This design was run with modified .lib files in place of the original ASAP7 PDK's. Gate delays, capacitances and power were changed (see the excerpt below), so these are not the results of the original ASAP7. The PDK's .lef, .gds and wire RC files are unchanged.

$ cat config.mk
export PLATFORM = asap7
export DESIGN_NAME = fb_arbiter
export DESIGN_NICKNAME = d
export VERILOG_FILES = /design/src/rtl/fb_arbiter.sv
export SDC_FILE = /design/constraint.sdc
export NUM_CORES = 1
export LEC_CHECK = 0
export BC_NLDM_LIB_FILES = /design/modified/asap7sc7p5t_AO_RVT_FF_nldm_211120.lib /design/modified/asap7sc7p5t_INVBUF_RVT_FF_nldm_220122.lib /design/modified/asap7sc7p5t_OA_RVT_FF_nldm_211120.lib /design/modified/asap7sc7p5t_SIMPLE_RVT_FF_nldm_211120.lib /design/modified/asap7sc7p5t_SEQ_RVT_FF_nldm_220123.lib
export BUFFER_PORTS_ARGS = -buffer_cell BUFx2_ASAP7_75t_R
export CORE_MARGIN = 1.2
export CORE_UTILIZATION = 27
export CORNER = BC
export CTS_BUF_LIST = BUFx16f_ASAP7_75t_R
export DETAILED_ROUTE_END_ITERATION = 8
export HOLD_SLACK_MARGIN = 3.0
export PLACE_DENSITY = 0.43
export SETUP_SLACK_MARGIN = 40.0
export SYNTH_ARGS = -nofsm -noshare
export SYNTH_HDL_FRONTEND = slang
export SYNTH_SLANG_ARGS = --single-unit
$ cat constraint.sdc
# times in ps, capacitances in fF
create_clock -name clk_25 -period 390 [get_ports clk_25]
set_input_delay 19.5 -clock clk_25 [delete_from_list [all_inputs] [get_ports clk_25]]
set_output_delay 19.5 -clock clk_25 [all_outputs]
set_load 1 [all_outputs]
$ cat src/rtl/fb_arbiter.sv
// fb_arbiter: frame-RAM port arbiter between VGA scan reads and FIFO-queued host pixel writes.
// Optional macro FB_WR_CLIP_EN discards out-of-range host writes at push and pulses wr_drop.
module fb_arbiter #(
  parameter int unsigned FIFO_DEPTH = 4,
  parameter int unsigned H_ACTIVE   = 640,
  parameter int unsigned V_ACTIVE   = 480
) (
  input  logic        clk_25,
  input  logic        n_rst,
  input  logic [9:0]  x_coordinate,
  input  logic [9:0]  y_coordinate,
  input  logic        video_on,
  input  logic        wr_valid,
  input  logic [9:0]  wr_x,
  input  logic [9:0]  wr_y,
  input  logic [23:0] wr_data,
  output logic        wr_ready,
  output logic        wr_drop,
  output logic [18:0] ram_address,
  output logic        ram_wren,
  output logic [23:0] ram_data,
  input  logic [23:0] ram_q,
  output logic [23:0] pixel_data,
  output logic        pixel_valid
);

  localparam int unsigned AW = (FIFO_DEPTH > 1) ? $clog2(FIFO_DEPTH) : 1;

  localparam logic [1:0] S_IDLE  = 2'd0;
  localparam logic [1:0] S_SCAN  = 2'd1;
  localparam logic [1:0] S_WRITE = 2'd2;

  if (FIFO_DEPTH < 2 || FIFO_DEPTH > 16 || (FIFO_DEPTH & (FIFO_DEPTH - 1)) != 0 ||
      H_ACTIVE > 1024 || V_ACTIVE > 1024) begin : g_param_check
    $error("fb_arbiter: illegal parameter value");
  end

  // y*640 + x without a multiplier.
  function automatic logic [18:0] pix_addr(input logic [9:0] x, input logic [9:0] y);
    logic [18:0] y_ext;
    y_ext = {9'd0, y};
    return (y_ext << 9) + (y_ext << 7) + {9'd0, x};
  endfunction

  logic [18:0]   mem_addr_q [FIFO_DEPTH];
  logic [23:0]   mem_data_q [FIFO_DEPTH];
  logic [AW-1:0] wr_ptr_q, wr_ptr_d, rd_ptr_q, rd_ptr_d;
  logic [AW:0]   count_q, count_d;
  logic [1:0]    state_q, state_d;
  logic          ready_q;
  logic          vo_d1_q, pixel_valid_q;
  logic [18:0]   ram_address_q, ram_address_d;
  logic [23:0]   ram_data_q, ram_data_d;
  logic          ram_wren_q, ram_wren_d;
  logic          full, empty, accept, push, pop;

  assign full     = (count_q == (AW + 1)'(FIFO_DEPTH));
  assign empty    = (count_q == '0);
  assign wr_ready = ready_q & ~full;
  assign accept   = wr_valid & wr_ready;

`ifdef FB_WR_CLIP_EN
  logic in_range, drop_q;
  assign in_range = (32'(wr_x) < H_ACTIVE) && (32'(wr_y) < V_ACTIVE);
  assign push     = accept & in_range;
  assign wr_drop  = drop_q;

  always_ff @(posedge clk_25) begin
    if (!n_rst) drop_q <= 1'b0;
    else        drop_q <= accept & ~in_range;
  end
`else
  assign push    = accept;
  assign wr_drop = 1'b0;
`endif

  // Scan always wins; queued writes only drain during blanking.
  always_comb begin
    state_d = S_IDLE;
    if (video_on)    state_d = S_SCAN;
    else if (!empty) state_d = S_WRITE;
  end

  assign pop = (state_d == S_WRITE);

  always_comb begin
    wr_ptr_d = push ? wr_ptr_q + AW'(1) : wr_ptr_q;
    rd_ptr_d = pop  ? rd_ptr_q + AW'(1) : rd_ptr_q;
    count_d  = count_q + (AW + 1)'(push) - (AW + 1)'(pop);
  end

  always_comb begin
    ram_address_d = ram_address_q;
    ram_data_d    = ram_data_q;
    ram_wren_d    = 1'b0;
    unique case (state_d)
      S_SCAN:  ram_address_d = pix_addr(x_coordinate, y_coordinate);
      S_WRITE: begin
        ram_address_d = mem_addr_q[rd_ptr_q];
        ram_data_d    = mem_data_q[rd_ptr_q];
        ram_wren_d    = 1'b1;
      end
      default: ;
    endcase
  end

  always_ff @(posedge clk_25) begin
    if (!n_rst) begin
      state_q       <= S_IDLE;
      wr_ptr_q      <= '0;
      rd_ptr_q      <= '0;
      count_q       <= '0;
      ready_q       <= 1'b0;
      vo_d1_q       <= 1'b0;
      pixel_valid_q <= 1'b0;
      ram_address_q <= '0;
      ram_data_q    <= '0;
      ram_wren_q    <= 1'b0;
    end else begin
      state_q       <= state_d;
      wr_ptr_q      <= wr_ptr_d;
      rd_ptr_q      <= rd_ptr_d;
      count_q       <= count_d;
      ready_q       <= 1'b1;
      vo_d1_q       <= video_on;
      pixel_valid_q <= vo_d1_q;
      ram_address_q <= ram_address_d;
      ram_data_q    <= ram_data_d;
      ram_wren_q    <= ram_wren_d;
    end
  end

  // Storage needs no reset: the pointers define what is valid.
  always_ff @(posedge clk_25) begin
    if (push) begin
      mem_addr_q[wr_ptr_q] <= pix_addr(wr_x, wr_y);
      mem_data_q[wr_ptr_q] <= wr_data;
    end
  end

  assign ram_address = ram_address_q;
  assign ram_data    = ram_data_q;
  assign ram_wren    = ram_wren_q;
  assign pixel_valid = pixel_valid_q;
  assign pixel_data  = pixel_valid_q ? ram_q : 24'h0;

endmodule

$ cat asap7_excerpts/config.mk
# Excerpt of asap7/config.mk
# A value set with ?= is a default, which the design's own settings replace.
export DONT_USE_CELLS          = *x1p*_ASAP7* *xp*_ASAP7*
export DONT_USE_CELLS          += SDF* ICG*
export IO_PLACER_H             ?= M4
export IO_PLACER_V             ?= M5
export MIN_ROUTING_LAYER       ?= M2
export MIN_CLK_ROUTING_LAYER   ?= M4
export MAX_ROUTING_LAYER       ?= M7
$ cat asap7_excerpts/tech.lef
# Excerpt of asap7/lef/asap7_tech_1x_201209.lef
LAYER M1
  TYPE ROUTING ;
  DIRECTION VERTICAL ;
  PITCH 0.036 ;
  WIDTH 0.018 ;
END M1
LAYER M2
  TYPE ROUTING ;
  DIRECTION HORIZONTAL ;
  WIDTH 0.018 ;
  PITCH 0.045 0.036 ;
END M2
LAYER M3
  TYPE ROUTING ;
  DIRECTION VERTICAL ;
  PITCH 0.036 ;
  WIDTH 0.018 ;
END M3
LAYER M4
  TYPE ROUTING ;
  DIRECTION HORIZONTAL ;
  PITCH 0.048 ;
  WIDTH 0.024 ;
END M4
LAYER M5
  TYPE ROUTING ;
  DIRECTION VERTICAL ;
  PITCH 0.048 ;
  WIDTH 0.024 ;
END M5
LAYER M6
  TYPE ROUTING ;
  DIRECTION HORIZONTAL ;
  PITCH 0.064 ;
  WIDTH 0.032 ;
END M6
LAYER M7
  TYPE ROUTING ;
  DIRECTION VERTICAL ;
  PITCH 0.064 ;
  WIDTH 0.032 ;
  TYPE ROUTING ;
  DIRECTION VERTICAL ;
END M7
# Excerpt of asap7/lef/asap7sc7p5t_28_R_1x_220121a.lef
SITE asap7sc7p5t
  CLASS CORE ;
  SIZE 0.054 BY 0.270 ;
END asap7sc7p5t
$ cat asap7_excerpts/setRC.tcl
# Excerpt of asap7/setRC.tcl
# Resistance in kohm and capacitance in fF, per um of wire. Final timing uses extracted values instead.
set_layer_rc -layer M2 -resistance 4.62311E-02 -capacitance 1.84542E-01
set_layer_rc -layer M3 -resistance 3.63251E-02 -capacitance 1.53955E-01
set_layer_rc -layer M4 -resistance 2.03083E-02 -capacitance 1.89434E-01
set_layer_rc -layer M5 -resistance 1.93005E-02 -capacitance 1.71593E-01
set_layer_rc -layer M6 -resistance 1.18619E-02 -capacitance 1.76146E-01
set_layer_rc -layer M7 -resistance 1.25311E-02 -capacitance 1.47030E-01
set_wire_rc -signal -resistance 3.23151E-02 -capacitance 1.73323E-01
set_wire_rc -clock -resistance 5.13971E-02 -capacitance 1.44549E-01
$ cat asap7_excerpts/modified/cells.lib
/* modified .lib (not the original values) */
/* An excerpt, not the whole library; the values are the modified ones that the flow read. It holds,
   for a selection of cell families, the type with the most instances after synthesis (run 1). Some
   cells of the worst setup path after layout (run 1) are included. Some of that path's arcs have
   their delay table, with only the index points near the path's slews and loads. Where several
   tables fit an arc's edges, the slowest sets its delay; tables that set no delay on this path are
   left out. Further tables are examples, with their first few index points only. All files have the
   units and conditions of the first. Other cells, attributes and tables are omitted. */
/* /design/modified/asap7sc7p5t_AO_RVT_FF_nldm_211120.lib (modified) */
library (asap7sc7p5t_AO_RVT_FF_nldm_211120) {
  delay_model : table_lookup;
  capacitive_load_unit (1,ff);
  leakage_power_unit : "1pW";
  time_unit : "1ps";
  voltage_unit : "1V";
  input_threshold_pct_fall : 50;
  input_threshold_pct_rise : 50;
  nom_voltage : 0.77;
  output_threshold_pct_fall : 50;
  output_threshold_pct_rise : 50;
  slew_lower_threshold_pct_fall : 10;
  slew_lower_threshold_pct_rise : 10;
  slew_upper_threshold_pct_fall : 90;
  slew_upper_threshold_pct_rise : 90;
  lu_table_template (delay_template_7x7_x1) {
    variable_1 : input_net_transition;
    variable_2 : total_output_net_capacitance;
  }
  power_lut_template (power_template_7x7_x1) {
    variable_1 : input_transition_time;
    variable_2 : total_output_net_capacitance;
  }
  cell (AO21x1_ASAP7_75t_R) {
    area : 0.08748;
    leakage_power () {
      value : 139.426;
    }
    pin (Y) {
      direction : output;
      function : "(A1 * A2) + (B)";
      max_capacitance : 46.08;
      internal_power () {
        related_pin : "B";
        when : "(!A1 * !A2)";
        rise_power (power_template_7x7_x1) {
          index_1 ("5, 10, 20");
          index_2 ("0.72, 1.44");
          values ( \
            "0.201792, 0.211285", \
            "0.192103, 0.199914", \
            "0.18643, 0.193511" \
          );
        }
      }
    }
    pin (A1) {
      direction : input;
      capacitance : 0.669609;
    }
    pin (A2) {
      direction : input;
      capacitance : 0.684907;
    }
    pin (B) {
      direction : input;
      capacitance : 0.68522;
    }
  }
  cell (AO22x1_ASAP7_75t_R) {
    area : 0.13122;
    pin (Y) {
      direction : output;
      function : "(A1 * A2) + (B1 * B2)";
      max_capacitance : 46.08;
      timing () {
        related_pin : "B2";
        timing_sense : positive_unate;
        timing_type : combinational;
        when : "(!A1 * A2 * B1)";
        cell_fall (delay_template_7x7_x1) {
          index_1 ("5, 10, 20");
          index_2 ("0.72, 1.44");
          values ( \
            "14.1, 16.0399", \
            "15.1877, 17.1169", \
            "17.6858, 19.5857" \
          );
        }
      }
    }
    pin (A1) {
      direction : input;
      capacitance : 0.448331;
    }
    pin (A2) {
      direction : input;
      capacitance : 0.48718;
    }
    pin (B1) {
      direction : input;
      capacitance : 0.474645;
    }
    pin (B2) {
      direction : input;
      capacitance : 0.503419;
    }
  }
}
/* /design/modified/asap7sc7p5t_INVBUF_RVT_FF_nldm_220122.lib (modified) */
library (asap7sc7p5t_INVBUF_RVT_FF_nldm_211120) {
  lu_table_template (delay_template_7x7_x1) {
    variable_1 : input_net_transition;
    variable_2 : total_output_net_capacitance;
  }
  cell (BUFx2_ASAP7_75t_R) {
    area : 0.0729;
    leakage_power () {
      value : 116.551;
    }
    pin (Y) {
      direction : output;
      function : "A";
      max_capacitance : 92.16;
      timing () {
        related_pin : "A";
        timing_sense : positive_unate;
        timing_type : combinational;
        cell_rise (delay_template_7x7_x1) {
          index_1 ("5, 10, 20");
          index_2 ("1.44, 2.88, 5.76");
          values ( \
            "16.1696, 19.0837, 24.2511", \
            "18.1125, 21.0192, 26.1897", \
            "21.5557, 24.4443, 29.6017" \
          );
        }
      }
    }
    pin (A) {
      direction : input;
      capacitance : 0.640517;
    }
  }
  cell (INVx1_ASAP7_75t_R) {
    area : 0.04374;
    leakage_power () {
      value : 50.2289;
    }
    pin (Y) {
      direction : output;
      function : "!A";
      max_capacitance : 46.08;
      timing () {
        related_pin : "A";
        timing_sense : negative_unate;
        timing_type : combinational;
        cell_fall (delay_template_7x7_x1) {
          index_1 ("10, 20, 40, 80");
          index_2 ("1.44, 2.88");
          values ( \
            "11.5876, 16.5998", \
            "14.8339, 20.964", \
            "19.0044, 27.2937", \
            "24.1265, 35.0707" \
          );
        }
      }
    }
    pin (A) {
      direction : input;
      capacitance : 0.881994;
    }
  }
}
/* /design/modified/asap7sc7p5t_OA_RVT_FF_nldm_211120.lib (modified) */
library (asap7sc7p5t_OA_RVT_FF_nldm_211120) {
  lu_table_template (delay_template_7x7_x1) {
    variable_1 : input_net_transition;
    variable_2 : total_output_net_capacitance;
  }
  cell (OA211x2_ASAP7_75t_R) {
    area : 0.11664;
    leakage_power () {
      value : 203.26;
    }
    pin (Y) {
      direction : output;
      function : "(A1 * B * C) + (A2 * B * C)";
      max_capacitance : 92.16;
      timing () {
        related_pin : "B";
        timing_sense : positive_unate;
        timing_type : combinational;
        when : "(A1 * A2 * C)";
        cell_fall (delay_template_7x7_x1) {
          index_1 ("10, 20, 40");
          index_2 ("1.44, 2.88");
          values ( \
            "24.9821, 27.6277", \
            "27.8596, 30.5089", \
            "34.2629, 36.8825" \
          );
        }
      }
    }
    pin (A1) {
      direction : input;
      capacitance : 0.487049;
    }
    pin (A2) {
      direction : input;
      capacitance : 0.513377;
    }
    pin (B) {
      direction : input;
      capacitance : 0.393315;
    }
    pin (C) {
      direction : input;
      capacitance : 0.402535;
    }
  }
}
/* /design/modified/asap7sc7p5t_SIMPLE_RVT_FF_nldm_211120.lib (modified) */
library (asap7sc7p5t_SIMPLE_RVT_FF_nldm_250407) {
  lu_table_template (delay_template_7x7) {
    variable_1 : input_net_transition;
    variable_2 : total_output_net_capacitance;
  }
  power_lut_template (power_template_7x7) {
    variable_1 : input_transition_time;
    variable_2 : total_output_net_capacitance;
  }
  cell (AND2x2_ASAP7_75t_R) {
    area : 0.08748;
    cell_leakage_power : 121.548;
    leakage_power () {
      value : 121.548;
    }
    pin (Y) {
      direction : output;
      function : "(A * B)";
      max_capacitance : 92.16;
      timing () {
        related_pin : "A";
        timing_sense : positive_unate;
        timing_type : combinational;
        cell_fall (delay_template_7x7) {
          index_1 ("40, 80");
          index_2 ("1.44, 2.88, 5.76, 11.52");
          values ( \
            "31.8536, 34.847, 39.8351, 48.7865", \
            "41.3258, 44.569, 49.7517, 58.8364" \
          );
        }
      }
      internal_power () {
        related_pin : "B";
        rise_power (power_template_7x7) {
          index_1 ("5, 10");
          index_2 ("1.44, 2.88, 5.76");
          values ( \
            "0.964382, 0.996586, 1.02758", \
            "0.949799, 0.977949, 1.01208" \
          );
        }
      }
    }
    pin (A) {
      direction : input;
      capacitance : 0.706909;
    }
    pin (B) {
      direction : input;
      capacitance : 0.721264;
    }
  }
  cell (FAx1_ASAP7_75t_R) {
    area : 0.20412;
    pin (CON) {
      direction : output;
      function : "(!A * !B) + (!A * !CI) + (!B * !CI)";
      max_capacitance : 46.08;
      timing () {
        related_pin : "B";
        timing_sense : negative_unate;
        timing_type : combinational;
        when : "(!A * CI)";
        cell_rise (delay_template_7x7) {
          index_1 ("20, 40");
          index_2 ("1.44, 2.88");
          values ( \
            "28.7143, 38.126", \
            "36.0778, 45.8691" \
          );
        }
      }
    }
    pin (SN) {
      direction : output;
      function : "(A * B * !CI) + (A * !B * CI) + (!A * B * CI) + (!A * !B * !CI)";
      max_capacitance : 46.08;
    }
    pin (A) {
      direction : input;
      capacitance : 2.6767;
    }
    pin (B) {
      direction : input;
      capacitance : 2.93699;
    }
    pin (CI) {
      direction : input;
      capacitance : 2.16319;
    }
  }
  cell (MAJx2_ASAP7_75t_R) {
    area : 0.13122;
    cell_leakage_power : 243.585;
    leakage_power () {
      value : 243.585;
    }
    pin (Y) {
      direction : output;
      function : "(A * B) + (A * C) + (B * C)";
      max_capacitance : 92.16;
    }
    pin (A) {
      direction : input;
      capacitance : 0.864717;
    }
    pin (B) {
      direction : input;
      capacitance : 1.63842;
    }
    pin (C) {
      direction : input;
      capacitance : 1.41095;
    }
  }
  cell (NAND2x1_ASAP7_75t_R) {
    area : 0.08748;
    cell_leakage_power : 163.571;
    leakage_power () {
      value : 163.571;
    }
    pin (Y) {
      direction : output;
      function : "(!A) + (!B)";
      max_capacitance : 46.08;
      timing () {
        related_pin : "A";
        timing_sense : negative_unate;
        timing_type : combinational;
        cell_rise (delay_template_7x7) {
          index_1 ("5, 10");
          index_2 ("0.72, 1.44, 2.88");
          values ( \
            "11.3998, 14.3431, 20.0645", \
            "13.8092, 16.7701, 22.5304" \
          );
        }
      }
    }
    pin (A) {
      direction : input;
      capacitance : 1.3703;
    }
    pin (B) {
      direction : input;
      capacitance : 1.3723;
    }
  }
  cell (NOR2x1_ASAP7_75t_R) {
    area : 0.08748;
    cell_leakage_power : 80.2776;
    leakage_power () {
      value : 80.2776;
    }
    pin (Y) {
      direction : output;
      function : "(!A * !B)";
      max_capacitance : 46.08;
      timing () {
        related_pin : "A";
        timing_sense : negative_unate;
        timing_type : combinational;
        cell_rise (delay_template_7x7) {
          index_1 ("5, 10");
          index_2 ("0.72, 1.44, 2.88");
          values ( \
            "8.51189, 10.8817, 15.5169", \
            "10.0408, 12.4863, 17.1446" \
          );
        }
      }
    }
    pin (A) {
      direction : input;
      capacitance : 1.19838;
    }
    pin (B) {
      direction : input;
      capacitance : 1.21461;
    }
  }
  cell (OR3x1_ASAP7_75t_R) {
    area : 0.08748;
    cell_leakage_power : 155.078;
    leakage_power () {
      value : 155.078;
    }
    pin (Y) {
      direction : output;
      function : "(A) + (B) + (C)";
      max_capacitance : 46.08;
    }
    pin (A) {
      direction : input;
      capacitance : 0.594862;
    }
    pin (B) {
      direction : input;
      capacitance : 0.558;
    }
    pin (C) {
      direction : input;
      capacitance : 0.588104;
    }
  }
  cell (OR5x1_ASAP7_75t_R) {
    area : 0.11664;
    pin (Y) {
      direction : output;
      function : "(A) + (B) + (C) + (D) + (E)";
      max_capacitance : 46.08;
      timing () {
        related_pin : "A";
        timing_sense : positive_unate;
        timing_type : combinational;
        cell_fall (delay_template_7x7) {
          index_1 ("5, 10");
          index_2 ("2.88, 5.76");
          values ( \
            "37.7988, 47.49", \
            "38.9341, 48.6298" \
          );
        }
      }
    }
    pin (A) {
      direction : input;
      capacitance : 0.516279;
    }
    pin (B) {
      direction : input;
      capacitance : 0.475455;
    }
    pin (C) {
      direction : input;
      capacitance : 0.473631;
    }
    pin (D) {
      direction : input;
      capacitance : 0.474001;
    }
    pin (E) {
      direction : input;
      capacitance : 0.511101;
    }
  }
  cell (TIELOx1_ASAP7_75t_R) {
    area : 0.04374;
    cell_leakage_power : 1.77316;
    leakage_power () {
      value : 1.77316;
    }
    pin (L) {
      direction : output;
      function : "0";
    }
  }
  cell (XNOR2x2_ASAP7_75t_R) {
    area : 0.16038;
    cell_leakage_power : 254.702;
    leakage_power () {
      value : 254.702;
    }
    pin (Y) {
      direction : output;
      function : "(A * B) + (!A * !B)";
      max_capacitance : 92.16;
      timing () {
        related_pin : "A";
        timing_sense : non_unate;
        timing_type : combinational;
        cell_rise (delay_template_7x7) {
          index_1 ("5, 10");
          index_2 ("1.44, 2.88, 5.76");
          values ( \
            "26.7485, 29.6735, 34.9248", \
            "28.239, 31.1709, 36.417" \
          );
        }
      }
    }
    pin (A) {
      direction : input;
      capacitance : 1.09306;
    }
    pin (B) {
      direction : input;
      capacitance : 1.02448;
    }
  }
}
/* /design/modified/asap7sc7p5t_SEQ_RVT_FF_nldm_220123.lib (modified) */
library (asap7sc7p5t_SEQ_RVT_FF_nldm_220123) {
  lu_table_template (delay_template_7x7) {
    variable_1 : input_net_transition;
    variable_2 : total_output_net_capacitance;
  }
  power_lut_template (passive_power_template_7x1) {
    variable_1 : input_transition_time;
  }
  cell (DFFHQNx1_ASAP7_75t_R) {
    area : 0.2916;
    leakage_power () {
      value : 224.54;
    }
    pin (QN) {
      direction : output;
      function : "IQN";
      max_capacitance : 46.08;
      timing () {
        related_pin : "CLK";
        timing_sense : non_unate;
        timing_type : rising_edge;
        cell_rise (delay_template_7x7) {
          index_1 ("5, 10, 20");
          index_2 ("0.72, 1.44, 2.88");
          values ( \
            "31.0545, 34.1193, 39.1303", \
            "32.5016, 35.5298, 40.5464", \
            "34.8604, 37.927, 42.937" \
          );
        }
      }
    }
    pin (CLK) {
      direction : input;
      capacitance : 0.621192;
      internal_power () {
        when : "(!D * !QN)";
        fall_power (passive_power_template_7x1) {
          index_1 ("5, 10, 20");
          values ( \
            "0.678842, 0.673363, 0.668486" \
          );
        }
      }
    }
    pin (D) {
      direction : input;
      capacitance : 0.739406;
    }
    ff (IQN,IQNN) {
      clocked_on : "CLK";
      next_state : "!D";
    }
  }
}
(results with the modified .lib)
[Yosys cells after proc, flatten, opt, wreduce, memory -nomap -nowiden]
Memory sizes are Yosys's and may differ from the RTL's. A register that Yosys moved wholly into a read port is not among the register bits.
Index checks and enable logic that the tools add are counted.
Word-level totals
  register bits after elaboration: 30
  memory bits (writable): 172
  input port bits: 92
  output and inout bits: 71
  logic and storage cells: 37
  memories kept: 2
Memories
  mem_data_q: depth 4, bits a word 24, read ports 1, clocked after Yosys merged registers in 1, write ports 1, line 46  | logic [23:0] mem_data_q [FIFO_DEPTH];
  mem_addr_q: depth 4, bits a word 19, read ports 1, clocked after Yosys merged registers in 1, write ports 1, line 45  | logic [18:0] mem_addr_q [FIFO_DEPTH];
Cells by class
  add/subtract/negate cells: 8
  eq/ne operators: 3
  muxes and demuxes: 10
  bitwise operators: 3
  reduce and logical (&&, ||, !) cells: 3
Operators with widths (number)
  adder 19 x 10 -> 19 bit: 2
  adder 19 x 17 -> 19 bit: 2
  one-hot mux 19 bit (2 select lines): 1
  two-way mux 24 bit: 1
  two-way mux 2 bit: 4
  adder 2 x 1 -> 2 bit (second input constant): 2
  two-way mux 1 bit: 4
  adder 3 x 1 -> 3 bit: 1
  equality test 3 bit (second input constant): 1
  zero test 3 bit: 1
  subtractor 3 x 1 -> 3 bit: 1
  bitwise AND 1 bit: 2
  equality test 2 x 1 -> 1 bit (second input constant): 1
  equality test 2 bit (second input constant): 1
  nonzero test 2 bit: 1
  zero test 1 bit: 1
  NOT 1 bit: 1

[Depth between registers and ports, before layout]
Gate-level depths: netlist (run 1).
  depth in word-level cells: 6
  depth in mapped cells: 12

[Worst setup path after synthesis (run 1)]
No wires, ideal clock.
  path kind: input -> register
  start point: in wr_y[0]
  end point: mem mem_addr_q[0][17]
  arrival time: 343.4 ps
  required time: 382.5 ps
  setup slack: 39.1 ps
  cell stages on the path: 11
  path through: INVx1 > FAx1 > AND2x2 > FAx1 > INVx1 > OA211x2 > AO22x1 > OA22x2 > OA211x2 > OR5x1 > OA31x2
Between the ends
  cells in the longest elaborated chain, start to end: 2
RTL lines
  start: declaration: line 15  | input logic [9:0] wr_y,
  adder 19 x 17 -> 19 bit: line 42  | return (y_ext << 9) + (y_ext << 7) + {9'd0, x};
  adder 19 x 10 -> 19 bit: line 42
  end: declaration: line 45
No other way between the ends.

[Worst setup path in the final report (run 1)]
  start point: in wr_y[0]
  end point: mem mem_addr_q[1][17]
The elaborated chain is that of the path after synthesis.

[Use of the excerpt's cells after synthesis (run 1)]
Instances and area
  DFFHQNx1: number 228, total area 66.485 um^2
  AO21x1: number 191, total area 16.709 um^2
  INVx1: number 161, total area 7.042 um^2
  AND2x2: number 142, total area 12.422 um^2
  NAND2x1: number 117, total area 10.235 um^2
  OA211x2: number 103, total area 12.014 um^2
  NOR2x1: number 85, total area 7.436 um^2
  BUFx2: number 72, total area 5.249 um^2
  OR3x1: number 36, total area 3.149 um^2
  XNOR2x2: number 30, total area 4.811 um^2
  MAJx2: number 11, total area 1.443 um^2
  FAx1: number 6, total area 1.225 um^2
  AO22x1: number 2, total area 0.262 um^2
  OR5x1: number 1, total area 0.117 um^2
  TIELOx1: number 1, total area 0.044 um^2
  other types (36): number 210, total area 25.078 um^2
  all cells: number 1396, total area 173.721 um^2

[Worst setup path after layout (run 1), arc by arc]
Extracted parasitics: loads include the wires, and delays are computed at the effective capacitance, not at the whole load.
Start of the path
  path kind: input -> register
  input arrival: 19.5 ps
Arcs
  BUFx2: timing arc A->Y, edges rise->rise, input wire delay 0.0 ps, input slew 0.1 ps, fanout 1, load capacitance 0.67 fF, cell delay 12.7 ps, output arrival 32.2 ps
  BUFx2: timing arc A->Y, edges rise->rise, input wire delay 0.0 ps, input slew 6.7 ps, fanout 3, load capacitance 2.77 fF, cell delay 19.4 ps, output arrival 51.7 ps
  INVx1: timing arc A->Y, edges rise->fall, input wire delay 0.2 ps, input slew 14.5 ps, fanout 1, load capacitance 2.73 fF, cell delay 17.9 ps, output arrival 69.8 ps
  FAx1: timing arc A->CON, edges fall->rise, input wire delay 0.2 ps, input slew 24.6 ps, fanout 2, load capacitance 3.73 fF, cell delay 42.9 ps, output arrival 112.8 ps
  FAx1: timing arc CON->SN, edges rise->fall, input wire delay 0.0 ps, input slew 71.9 ps, fanout 2, load capacitance 1.79 fF, cell delay 29.2 ps, output arrival 142.0 ps
  AND2x2: timing arc A->Y, edges fall->fall, input wire delay 0.2 ps, input slew 49.1 ps, fanout 2, load capacitance 4.47 fF, cell delay 39.7 ps, output arrival 181.9 ps
  FAx1: timing arc B->CON, edges fall->rise, input wire delay 0.2 ps, input slew 20.4 ps, fanout 2, load capacitance 1.81 fF, cell delay 31.3 ps, output arrival 213.3 ps
  INVx1: timing arc A->Y, edges rise->fall, input wire delay 0.1 ps, input slew 51.7 ps, fanout 2, load capacitance 1.68 fF, cell delay 22.0 ps, output arrival 235.4 ps
  OA211x2: timing arc B->Y, edges fall->fall, input wire delay 0.1 ps, input slew 28.4 ps, fanout 2, load capacitance 1.20 fF, cell delay 30.1 ps, output arrival 265.6 ps
  AO22x1: timing arc B2->Y, edges fall->fall, input wire delay 0.0 ps, input slew 9.6 ps, fanout 2, load capacitance 1.37 fF, cell delay 16.8 ps, output arrival 282.4 ps
  OA21x2: timing arc A1->Y, edges fall->fall, input wire delay 0.1 ps, input slew 9.3 ps, fanout 5, load capacitance 4.89 fF, cell delay 21.2 ps, output arrival 303.8 ps
  AND5x1: timing arc E->Y, edges fall->fall, input wire delay 0.3 ps, input slew 16.0 ps, fanout 1, load capacitance 0.54 fF, cell delay 26.0 ps, output arrival 330.1 ps
  OR5x1: timing arc A->Y, edges fall->fall, input wire delay 0.0 ps, input slew 8.4 ps, fanout 4, load capacitance 3.84 fF, cell delay 41.7 ps, output arrival 371.8 ps
  OA31x2: timing arc A1->Y, edges fall->fall, input wire delay 0.3 ps, input slew 32.3 ps, fanout 1, load capacitance 0.77 fF, cell delay 18.4 ps, output arrival 390.6 ps
At the end point
  arrival time: 390.6 ps
  required time: 453.9 ps
  setup slack: 63.3 ps

(results with the modified .lib)
==> results.tsv, run 1 <==
stage	metric	value	unit
critical_path	CP startpoint kind	primary input	
global_routing	GRT Total Usage	6.52	%
synth	Synth warnings	1	
placed_design	worst slack, placed	4.40	ps
placed_design	number of port buffers	161	
clock_tree	Num CTS Buffers	15	
critical_path	Crit path required time	454	ps
run	Max-cap violations	0	
final_layout	final core utilization	31.9	%
floorplan	Initial Util	27.4	%
final_layout	fraction of layout cells with a size suffix above 1	44.5	%
min_path	HP Class	in -> reg	
critical_path	slowest CP cell	FAx1	
critical_path	slowest stage delay, CP	72	ps
final_layout	Final nets	1746	
synth	post-synthesis sequential area ratio	38.3	%
timing	Fin Setup TNS	0	ps
outcome	status	finished, final reports clean	
synth	flops & latches, synth	228	
clock_tree	Worst-Skew Late Latency	72	ps
critical_path	CP arrival	391	ps
timing	post-route minimum period	327	ps
routing	WL final	4.25	mm
timing	Worst Skew	7.37	ps
pwr	Worst VDD drop	5740	µV
floorplan	die width	27.8	µm
final_layout	most frequent cells in the layout	BUFx2 (317), DFFHQNx1 (227), AO21x1 (191)	
synth	Yosys cell types	51	
final_layout	commonest non-fill, non-tap cell in the layout	BUFx2	
routing	Post-route DRC	0	
critical_path	crit path kind	in -> reg	
critical_path	Top delay family on crit path	simple AND/OR/NAND/NOR gates	
clock_tree	CTS H-Tree Depth	1	
routing	DRT antenna net count	0	
pwr	Lkg Pwr	213	nW
timing	period utilization	83.8	%
timing	Fmax	3060	MHz
timing	worst hold slack	7.78	ps
timing	Hold Vio Cnt, Final	0	
synth	Main synth FF type	DFFHQNx1	
floorplan	Rows	93	
floorplan	DIE AREA	771	µm²
synth	synthesized cell area	174	µm²
placed_design	RD Place Congestion	0.519	
global_routing	vias in the first global route	11602	
critical_path	worst path bufs/invs	4	
clock_tree	clock root buffer	BUFx16f	
timing	Worst-Margin Slew	192	ps
final_layout	# diodes	0	
final_layout	Area Overhead vs Synth	16.5	%
timing	Setup violations, final	0	
routing	via/cell ratio	6.55	
synth	Avg Cell Area, Syn	0.124	µm²
critical_path	CP Capture Type	register	
placed_design	hpwl dp	2.69	mm
floorplan	Die Height	27.8	µm
timing	Slew Limit Fails	0	
final_layout	Filler cells	3021	
pwr	Final Power	0.00452	W
routing	vias	12355	
routing	initial detailed-routing violation count	223	
timing	worst setup margin	63.3	ps
synth	Post-synth ARST share	0	%
timing	RSZ-0062 raised after global routing	false	
global_routing	first-pass GRT wire length	6.42	mm
critical_path	crit-path cells	BUFx2, BUFx2, INVx1, FAx1, AND2x2, FAx1, INVx1, OA211x2, AO22x1, OA21x2, AND5x1, OR5x1, OA31x2	
clock_tree	post-CTS setup buffer count	0	
timing	Max-slew headroom	40.0	%
synth	Synth Instances	1396	
clock_tree	Worst-path clk slew	18	ps
pwr	Power Dens Cells	22400	nW/µm²
clock_tree	Num Clock Sinks	228	
synth	syn nets	1494	
critical_path	worst-path fanout max	5	
floorplan	Ports	163	
routing	First-pass DRT Iterations	3	
global_routing	gr ovfl total	0	
routing	WL/cell	2.25	µm
floorplan	Core ar.	635	µm²
clock_tree	clk buf depth	3	
clock_tree	CTS tree	done	
global_routing	largest net degree at the start of global routing	59	
==> final timing paths <==
kind / from / to / slack (ps) / cells past startpoint
max: wr_y[0] / mem_addr_q[1][17] / 63 / 13
max reg2reg: count_q[1] / count_q[2] / 81 / 8
min: x_coordinate[6] / ram_address[6] / 8 / 5
min reg2reg: vo_d1_q / pixel_valid / 34 / 1
==> sequential cells by signal, indices dropped and copies added (netlist names), named ones only <==
name / cells
mem_data_q: 96
count_q: 3
ram_wren: 1
mem_addr_q: 76
rd_ptr_q: 2
ram_address: 19
pixel_valid: 1
vo_d1_q: 1
wr_ptr_q: 2
ram_data: 24
ready_q: 1
==> repair_timing <==
| item | CTS | global route |
|---|---|---|
| endpoints found under the setup margin | 0 | 0 |
| hold buffers | 156 | 0 |
| endpoints found under the hold margin | 152 | 0 |
| resized for setup | 0 | 0 |
==> cell type report <==
| class | count | area (µm²) | share of cell area [%] |
|---|---|---|---|
| Clock buffer | 15 | 4.81 | 2.38 |
| Clock inverter | 8 | 0.671 | 0.331 |
| Inverter | 162 | 7.12 | 3.52 |
| Multi-Input combinational cell | 903 | 91.3 | 45.1 |
| Sequential cell | 228 | 66.5 | 32.9 |
| Tap cell | 233 | 6.79 | 3.36 |
| Tie cell | 1 | 0.0437 | 0.0216 |
| Timing Repair Buffer | 337 | 25.2 | 12.4 |
==> through the flow <==
step                      area, µm²  instances
after floorplan                 174       1396
after global placement          185       1708
after detailed placement        185       1708
after CTS                       202       1887
after global routing            202       1887
final                           202       1887
==> power breakdown <==
group	leakage [nW]	internal [W]	switching [W]	total [W]
sequential	53.1	0.00136	0.000239	0.00160
clock	6.95	0.000534	0.000375	0.000909
combinational	153	0.00130	0.000710	0.00201
==> synthesized netlist by cell type, types with 4 or more instances <==
cell	n	area share, %
OAI21x1	4	0.27
OR2x2	13	0.65
XNOR2x2	30	2.8
NOR2x1	85	4.3
AND2x2	142	7.2
OA211x2	103	6.9
BUFx3	11	0.55
BUFx6f	7	0.59
INVx1	161	4.1
XOR2x2	13	1.2
XNOR2x1	6	0.60
OR3x1	36	1.8
MAJx2	11	0.83
BUFx2	72	3.0
OA31x2	8	1.0
DFFHQNx1	228	38
AO21x1	191	9.6
AND3x1	44	2.2
AOI21x1	17	1.1
OA21x2	42	2.5
NAND2x1	117	5.9
AO221x1	5	0.42
BUFx4f	9	0.60
FAx1	6	0.70
==> worst register-to-register path, stage delays in order (launching register included) <==
cell and delay (ps):
DFFHQNx1 46, AND3x1 28, NOR2x1 51, XNOR2x2 50
OR2x2 23, FAx1 22, XNOR2x2 38, XNOR2x2 27
AND2x2 19
==> kinds of logic after synthesis <==
group | synth area share [%]
flops | 38.3
fa+ha+maj | 1.54
compound gates | 23.0
xor+xnor | 4.67
simple gates | 23.3
other cells | 0.0252
buf+inv | 9.17
==> metal layers <==
| layer | global-route usage, % | vias to the layer above | routed length [µm] |
|---|---|---|---|
| M7 | 0 | - | 0 |
| M6 | 0 | 0 | 0 |
| M5 | 1.29 | 0 | 145 |
| M4 | 1.13 | 136 | 180 |
| M3 | 13.4 | 406 | 2020 |
| M2 | 15.8 | 6779 | 1900 |
| M1 | - | 5034 | - |
(Power assumes the default switching activity.)
==> run 2: changes to the inputs <==
clock period = 330 ps   (was 390 ps; I/O delays follow)
(results with the modified .lib)
==> run 2 against run 1 <==
Final area rose by 2.2%. Final cell count rose by 1.9%. Total power rose by 20%. Setup slack got worse by 19 ps. Die area did not move. First-iteration DRC count rose by 1.3%. Sequential cell count did not move. Critical path depth fell by 4. Critical endpoint is now count_q[2]. Global-route usage fell by 0.059 points. Largest cell class unchanged. Non-clock buffer count rose by 33. Routed wire length fell by 0.96%. Hold slack improved by 0.34 ps.
==> results.tsv, run 2 (synthesis gave the netlist of run 1 again) <==
stage	metric	value	unit
floorplan	Ports	163	
critical_path	CP arrival	350	ps
critical_path	crit path kind	reg -> reg	
timing	Setup violations, final	0	
clock_tree	clock root buffer	BUFx16f	
timing	Fin Setup TNS	0	ps
final_layout	largest register by flop count	mem_data_q	
routing	initial detailed-routing violation count	226	
timing	Worst Skew	5.79	ps
floorplan	DIE AREA	771	µm²
routing	DRT antenna net count	0	
floorplan	Initial Util	27.4	%
floorplan	Rows	93	
timing	worst setup margin	44.0	ps
critical_path	slowest CP cell	DFFHQNx2	
critical_path	worst path bufs/invs	0	
critical_path	cell seen most often among critical-path stages	XNOR2x2	
final_layout	# diodes	0	
final_layout	most frequent cells in the layout	BUFx2 (313), DFFHQNx1 (226), AO21x1 (191)	
final_layout	commonest non-fill, non-tap cell in the layout	BUFx2	
routing	via/cell ratio	6.49	
timing	RSZ-0062 raised after global routing	true	
global_routing	vias in the first global route	11816	
global_routing	GRT Total Usage	6.46	%
timing	Hold Vio Cnt, Final	0	
placed_design	hpwl dp	2.84	mm
pwr	Power Dens Cells	26300	nW/µm²
floorplan	Die Height	27.8	µm
routing	WL/cell	2.19	µm
critical_path	crit-path cells	NAND2x1, OA21x2, AND2x4, XNOR2x2, OR2x2, FAx1, XNOR2x2, XNOR2x2, AND2x2	
global_routing	largest net degree at the start of global routing	52	
timing	Max-slew headroom	55.9	%
placed_design	RD Place Congestion	0.536	
final_layout	Final nets	1779	
routing	First-pass DRT Iterations	4	
routing	Post-route DRC	0	
timing	Fmax	3500	MHz
clock_tree	clk buf depth	3	
critical_path	worst-path fanout max	4	
final_layout	Area Overhead vs Synth	19.0	%
timing	post-route minimum period	286	ps
floorplan	die width	27.8	µm
pwr	Lkg Pwr	220	nW
placed_design	worst slack, placed	-43.0	ps
min_path	HP Class	in -> reg	
global_routing	first-pass GRT wire length	6.36	mm
floorplan	Core ar.	635	µm²
clock_tree	CTS H-Tree Depth	1	
timing	Worst-Margin Slew	141	ps
routing	vias	12475	
timing	period utilization	86.7	%
clock_tree	Worst-path clk slew	18	ps
clock_tree	Num Clock Sinks	228	
timing	Slew Limit Fails	0	
global_routing	gr ovfl total	0	
placed_design	number of port buffers	161	
critical_path	Top delay family on crit path	XOR/XNOR gates	
critical_path	CP Capture Type	register	
clock_tree	CTS tree	done	
routing	WL final	4.21	mm
clock_tree	Worst-Skew Late Latency	71	ps
critical_path	Crit path required time	394	ps
critical_path	CP startpoint kind	register	
final_layout	fraction of layout cells with a size suffix above 1	46.2	%
timing	worst hold slack	8.12	ps
clock_tree	Num CTS Buffers	15	
final_layout	max FFs per register	96	
outcome	status	finished, final reports clean	
run	Max-cap violations	0	
critical_path	slowest stage delay, CP	47	ps
pwr	Worst VDD drop	7530	µV
-- run 2: final cells by class --
class	instances	area (µm²)
Clock buffer	16	5.13
Clock inverter	9	0.642
Fill cell	3034	428
Inverter	162	7.55
Multi-Input combinational cell	903	91.3
Sequential cell	228	66.5
Tap cell	233	6.79
Tie cell	1	0.0437
Timing Repair Buffer	370	28.8
-- run 2: metal layers --
layer	global-route usage (%)	wire length, µm	vias to the layer above
M5	1.23	134	0
M3	13.7	2060	467
M7	0	0	-
M6	0	0	0
M1	-	-	5106
M2	15.1	1820	6769
M4	1.16	194	133
-- run 2: worst paths after layout --
path         startpoint           to  slack (ps)  cells after the start
max          count_q[1]   count_q[2]          44                      9
min            wr_valid  wr_ptr_q[0]           8                      4
max reg2reg  count_q[1]   count_q[2]          44                      9
min reg2reg     vo_d1_q  pixel_valid          34                      1
-- run 2: stage by stage --
stage	instances	util (%)	cell area [µm²]	power, W
3_5_place_dp	1735	29.7	188	0.00420
3_3_place_gp	1735	29.7	188	0.00420
4_1_cts	1916	32.4	206	0.00546
2_1_floorplan	1396	-	174	0.00391
5_1_grt	1922	32.6	207	0.00560
6_report	1922	32.6	207	0.00543
-- run 2: tightest hold or removal path: cells and delay by family --
| family | cells | cell delay, ps |
|---|---|---|
| AND/OR/NAND/NOR | 3 | 53 |
| buffers and inverters | 1 | 19 |
-- run 2: timing repair --
| item | 4_1_cts | 5_1_grt |
|---|---|---|
| hold endpoints to repair | 151 | 0 |
| setup endpoints to repair | 4 | 10 |
| resized for setup | 2 | 12 |
| hold buffers | 155 | 0 |
| pin swaps | 4 | 11 |
| setup buffers | 1 | 6 |
-- run 2: where the power goes --
| part | internal, W | total, W | switching [W] |
|---|---|---|---|
| clock | 0.000678 | 0.00114 | 0.000458 |
| sequential | 0.00161 | 0.00188 | 0.000272 |
| combinational | 0.00156 | 0.00241 | 0.000851 |
| total | 0.00385 | 0.00543 | 0.00158 |
==> run 3: changes to the inputs <==
CELL_PAD_IN_SITES_DETAIL_PLACEMENT = 0   (was unset)
CELL_PAD_IN_SITES_GLOBAL_PLACEMENT = 1   (was unset)
PLACE_DENSITY = 0.52   (was 0.43)
(results with the modified .lib)
==> run 3 against run 2 <==
Via count fell by 0.42%. Core utilization is 0.16 points lower. Setup slack improved by 1.9 ps. Largest cell class unchanged. Clock skew increased by 1.2 ps. Global-route usage about the same. Critical endpoint is now mem_addr_q[1][17]. Total power down 0.88%. Sequential share of layout area grew 0.16 points.
==> results.tsv, run 3 (synthesis gave the netlist of run 1 again) <==
stage	metric	value	unit
clock_tree	clock root buffer	BUFx16f	
critical_path	CP Capture Type	register	
final_layout	Area Overhead vs Synth	18.4	%
critical_path	Crit path required time	396	ps
final_layout	max FFs per register	96	
global_routing	vias in the first global route	11803	
clock_tree	Num Clock Sinks	228	
final_layout	area occupied by multi-input gates	91.4	µm²
pwr	Power Dens Cells	26200	nW/µm²
clock_tree	CTS tree	done	
final_layout	Final nets	1774	
routing	DRT antenna net count	0	
timing	Fmax	3520	MHz
clock_tree	Worst-path clk slew	18	ps
routing	First-pass DRT Iterations	3	
timing	Worst Skew	7.03	ps
routing	vias	12423	
final_layout	most frequent cells in the layout	BUFx2 (310), DFFHQNx1 (226), AO21x1 (191)	
routing	WL/cell	2.20	µm
timing	Slew Limit Fails	0	
run	Max-cap violations	0	
critical_path	CP startpoint kind	primary input	
routing	initial detailed-routing violation count	212	
routing	Post-route DRC	0	
final_layout	Reg area	66.5	µm²
routing	WL final	4.22	mm
pwr	Worst VDD drop	7220	µV
placed_design	RD Place Congestion	0.528	
floorplan	Initial Util	27.4	%
global_routing	gr ovfl total	0	
final_layout	# diodes	0	
final_layout	Filler cells	3094	
timing	period utilization	86.1	%
timing	Hold Vio Cnt, Final	0	
global_routing	M4 Usage GRT	1.25	%
floorplan	Ports	163	
global_routing	GR Util M2	15.1	%
timing	Worst-Margin Slew	159	ps
global_routing	GRT Total Usage	6.46	%
clock_tree	Worst-Skew Late Latency	72	ps
global_routing	largest net degree at the start of global routing	52	
routing	via/cell ratio	6.48	
pwr	Lkg Pwr	218	nW
placed_design	placed insts	1731	
clock_tree	clk buf depth	3	
critical_path	worst-path fanout max	4	
clock_tree	Num CTS Buffers	14	
timing	post-route minimum period	284	ps
final_layout	fin cells	1917	
timing	Max-slew headroom	50.3	%
floorplan	Die Height	27.8	µm
floorplan	Core ar.	635	µm²
placed_design	hpwl dp	2.81	mm
min_path	HP Class	in -> reg	
timing	Setup violations, final	0	
outcome	status	finished, final reports clean	
floorplan	die width	27.8	µm
global_routing	GRT busiest layer	M2	
global_routing	first-pass GRT wire length	6.39	mm
final_layout	final core utilization	32.4	%
floorplan	DIE AREA	771	µm²
final_layout	largest register by flop count	mem_data_q	
critical_path	CP arrival	350	ps
final_layout	fraction of layout cells with a size suffix above 1	46.1	%
final_layout	commonest non-fill, non-tap cell in the layout	BUFx2	
floorplan	Rows	93	
timing	RSZ-0062 raised after global routing	true	
clock_tree	CTS H-Tree Depth	1	
placed_design	number of port buffers	161	
global_routing	M3 usage	13.5	%
critical_path	crit path kind	in -> reg	
timing	worst hold slack	7.53	ps
[run 3: cell types whose count changed in the layout (fill, tap and decap cells not counted)]
cell	before	now
BUFx2	313	310
BUFx16f	16	15
AND2x6	0	1
INVx3	2	1
BUFx12f	3	2
AND2x2	142	141
INVx2	4	6
BUFx6f	8	6
INVx13	1	0
BUFx3	46	48
[run 3: worst paths after layout]
check,start,end,slack [ps],depth (start not counted)
setup / recovery,wr_y[2],mem_addr_q[1][17],46,12
hold / removal,x_coordinate[0],ram_address[0],8,5
setup reg to reg,count_q[1],count_q[2],47,9
hold reg to reg,vo_d1_q,pixel_valid,34,1
[run 3: cell type report]
class	instances	area share [%]
inverters	162	3.67
flip-flops and latches	228	32.3
well taps	233	3.30
tie cells	1	0.0213
clock inverters	9	0.227
repair buffers	366	13.7
clock buffers	15	2.34
multi-input cells	903	44.4
[run 3: critical path, cell delays in order]
cell and delay [ps]:
BUFx12f 13, INVx8 8, FAx1 65, AND2x2 38, FAx1 31, INVx1 19
OA211x2 31, AO22x2 16, OA22x2 21, OA211x2 22, OR5x1 47, OA31x2 20
[run 3: per-stage QoR]
stage	TNS, ps	setup slack (ps)	cell area [µm²]	power [W]
finish	0	45.9	206	0.00538
detailed placement	-324	-43.3	188	0.00420
global placement	-279	-38.3	188	0.00420
global route	0	34.4	206	0.00555
floorplan	-14.3	-4.10	174	0.00391
CTS	0	41.3	205	0.00540
[run 3: routing by layer]
layer / part of all wire, % / vias up / wire length (µm)
M6: 0 / 0 / 0
M1: - / 5091 / -
M3: 49 / 416 / 2060
M2: 43 / 6769 / 1830
M4: 4.2 / 147 / 179
M7: 0 / - / 0
M5: 3.5 / 0 / 149
[run 3: power breakdown]
group	total, W	switching, W	internal, W
clock network	0.00107	0.000439	0.000629
logic	0.00243	0.000853	0.00157
registers	0.00189	0.000278	0.00161
[run 3: what timing repair did]
item	4_1_cts	5_1_grt
gates resized for setup	0	15
pin swaps	3	12
setup buffers	4	6
endpoints found under the setup margin	5	8
endpoints found under the hold margin	146	0
hold buffers	152	0
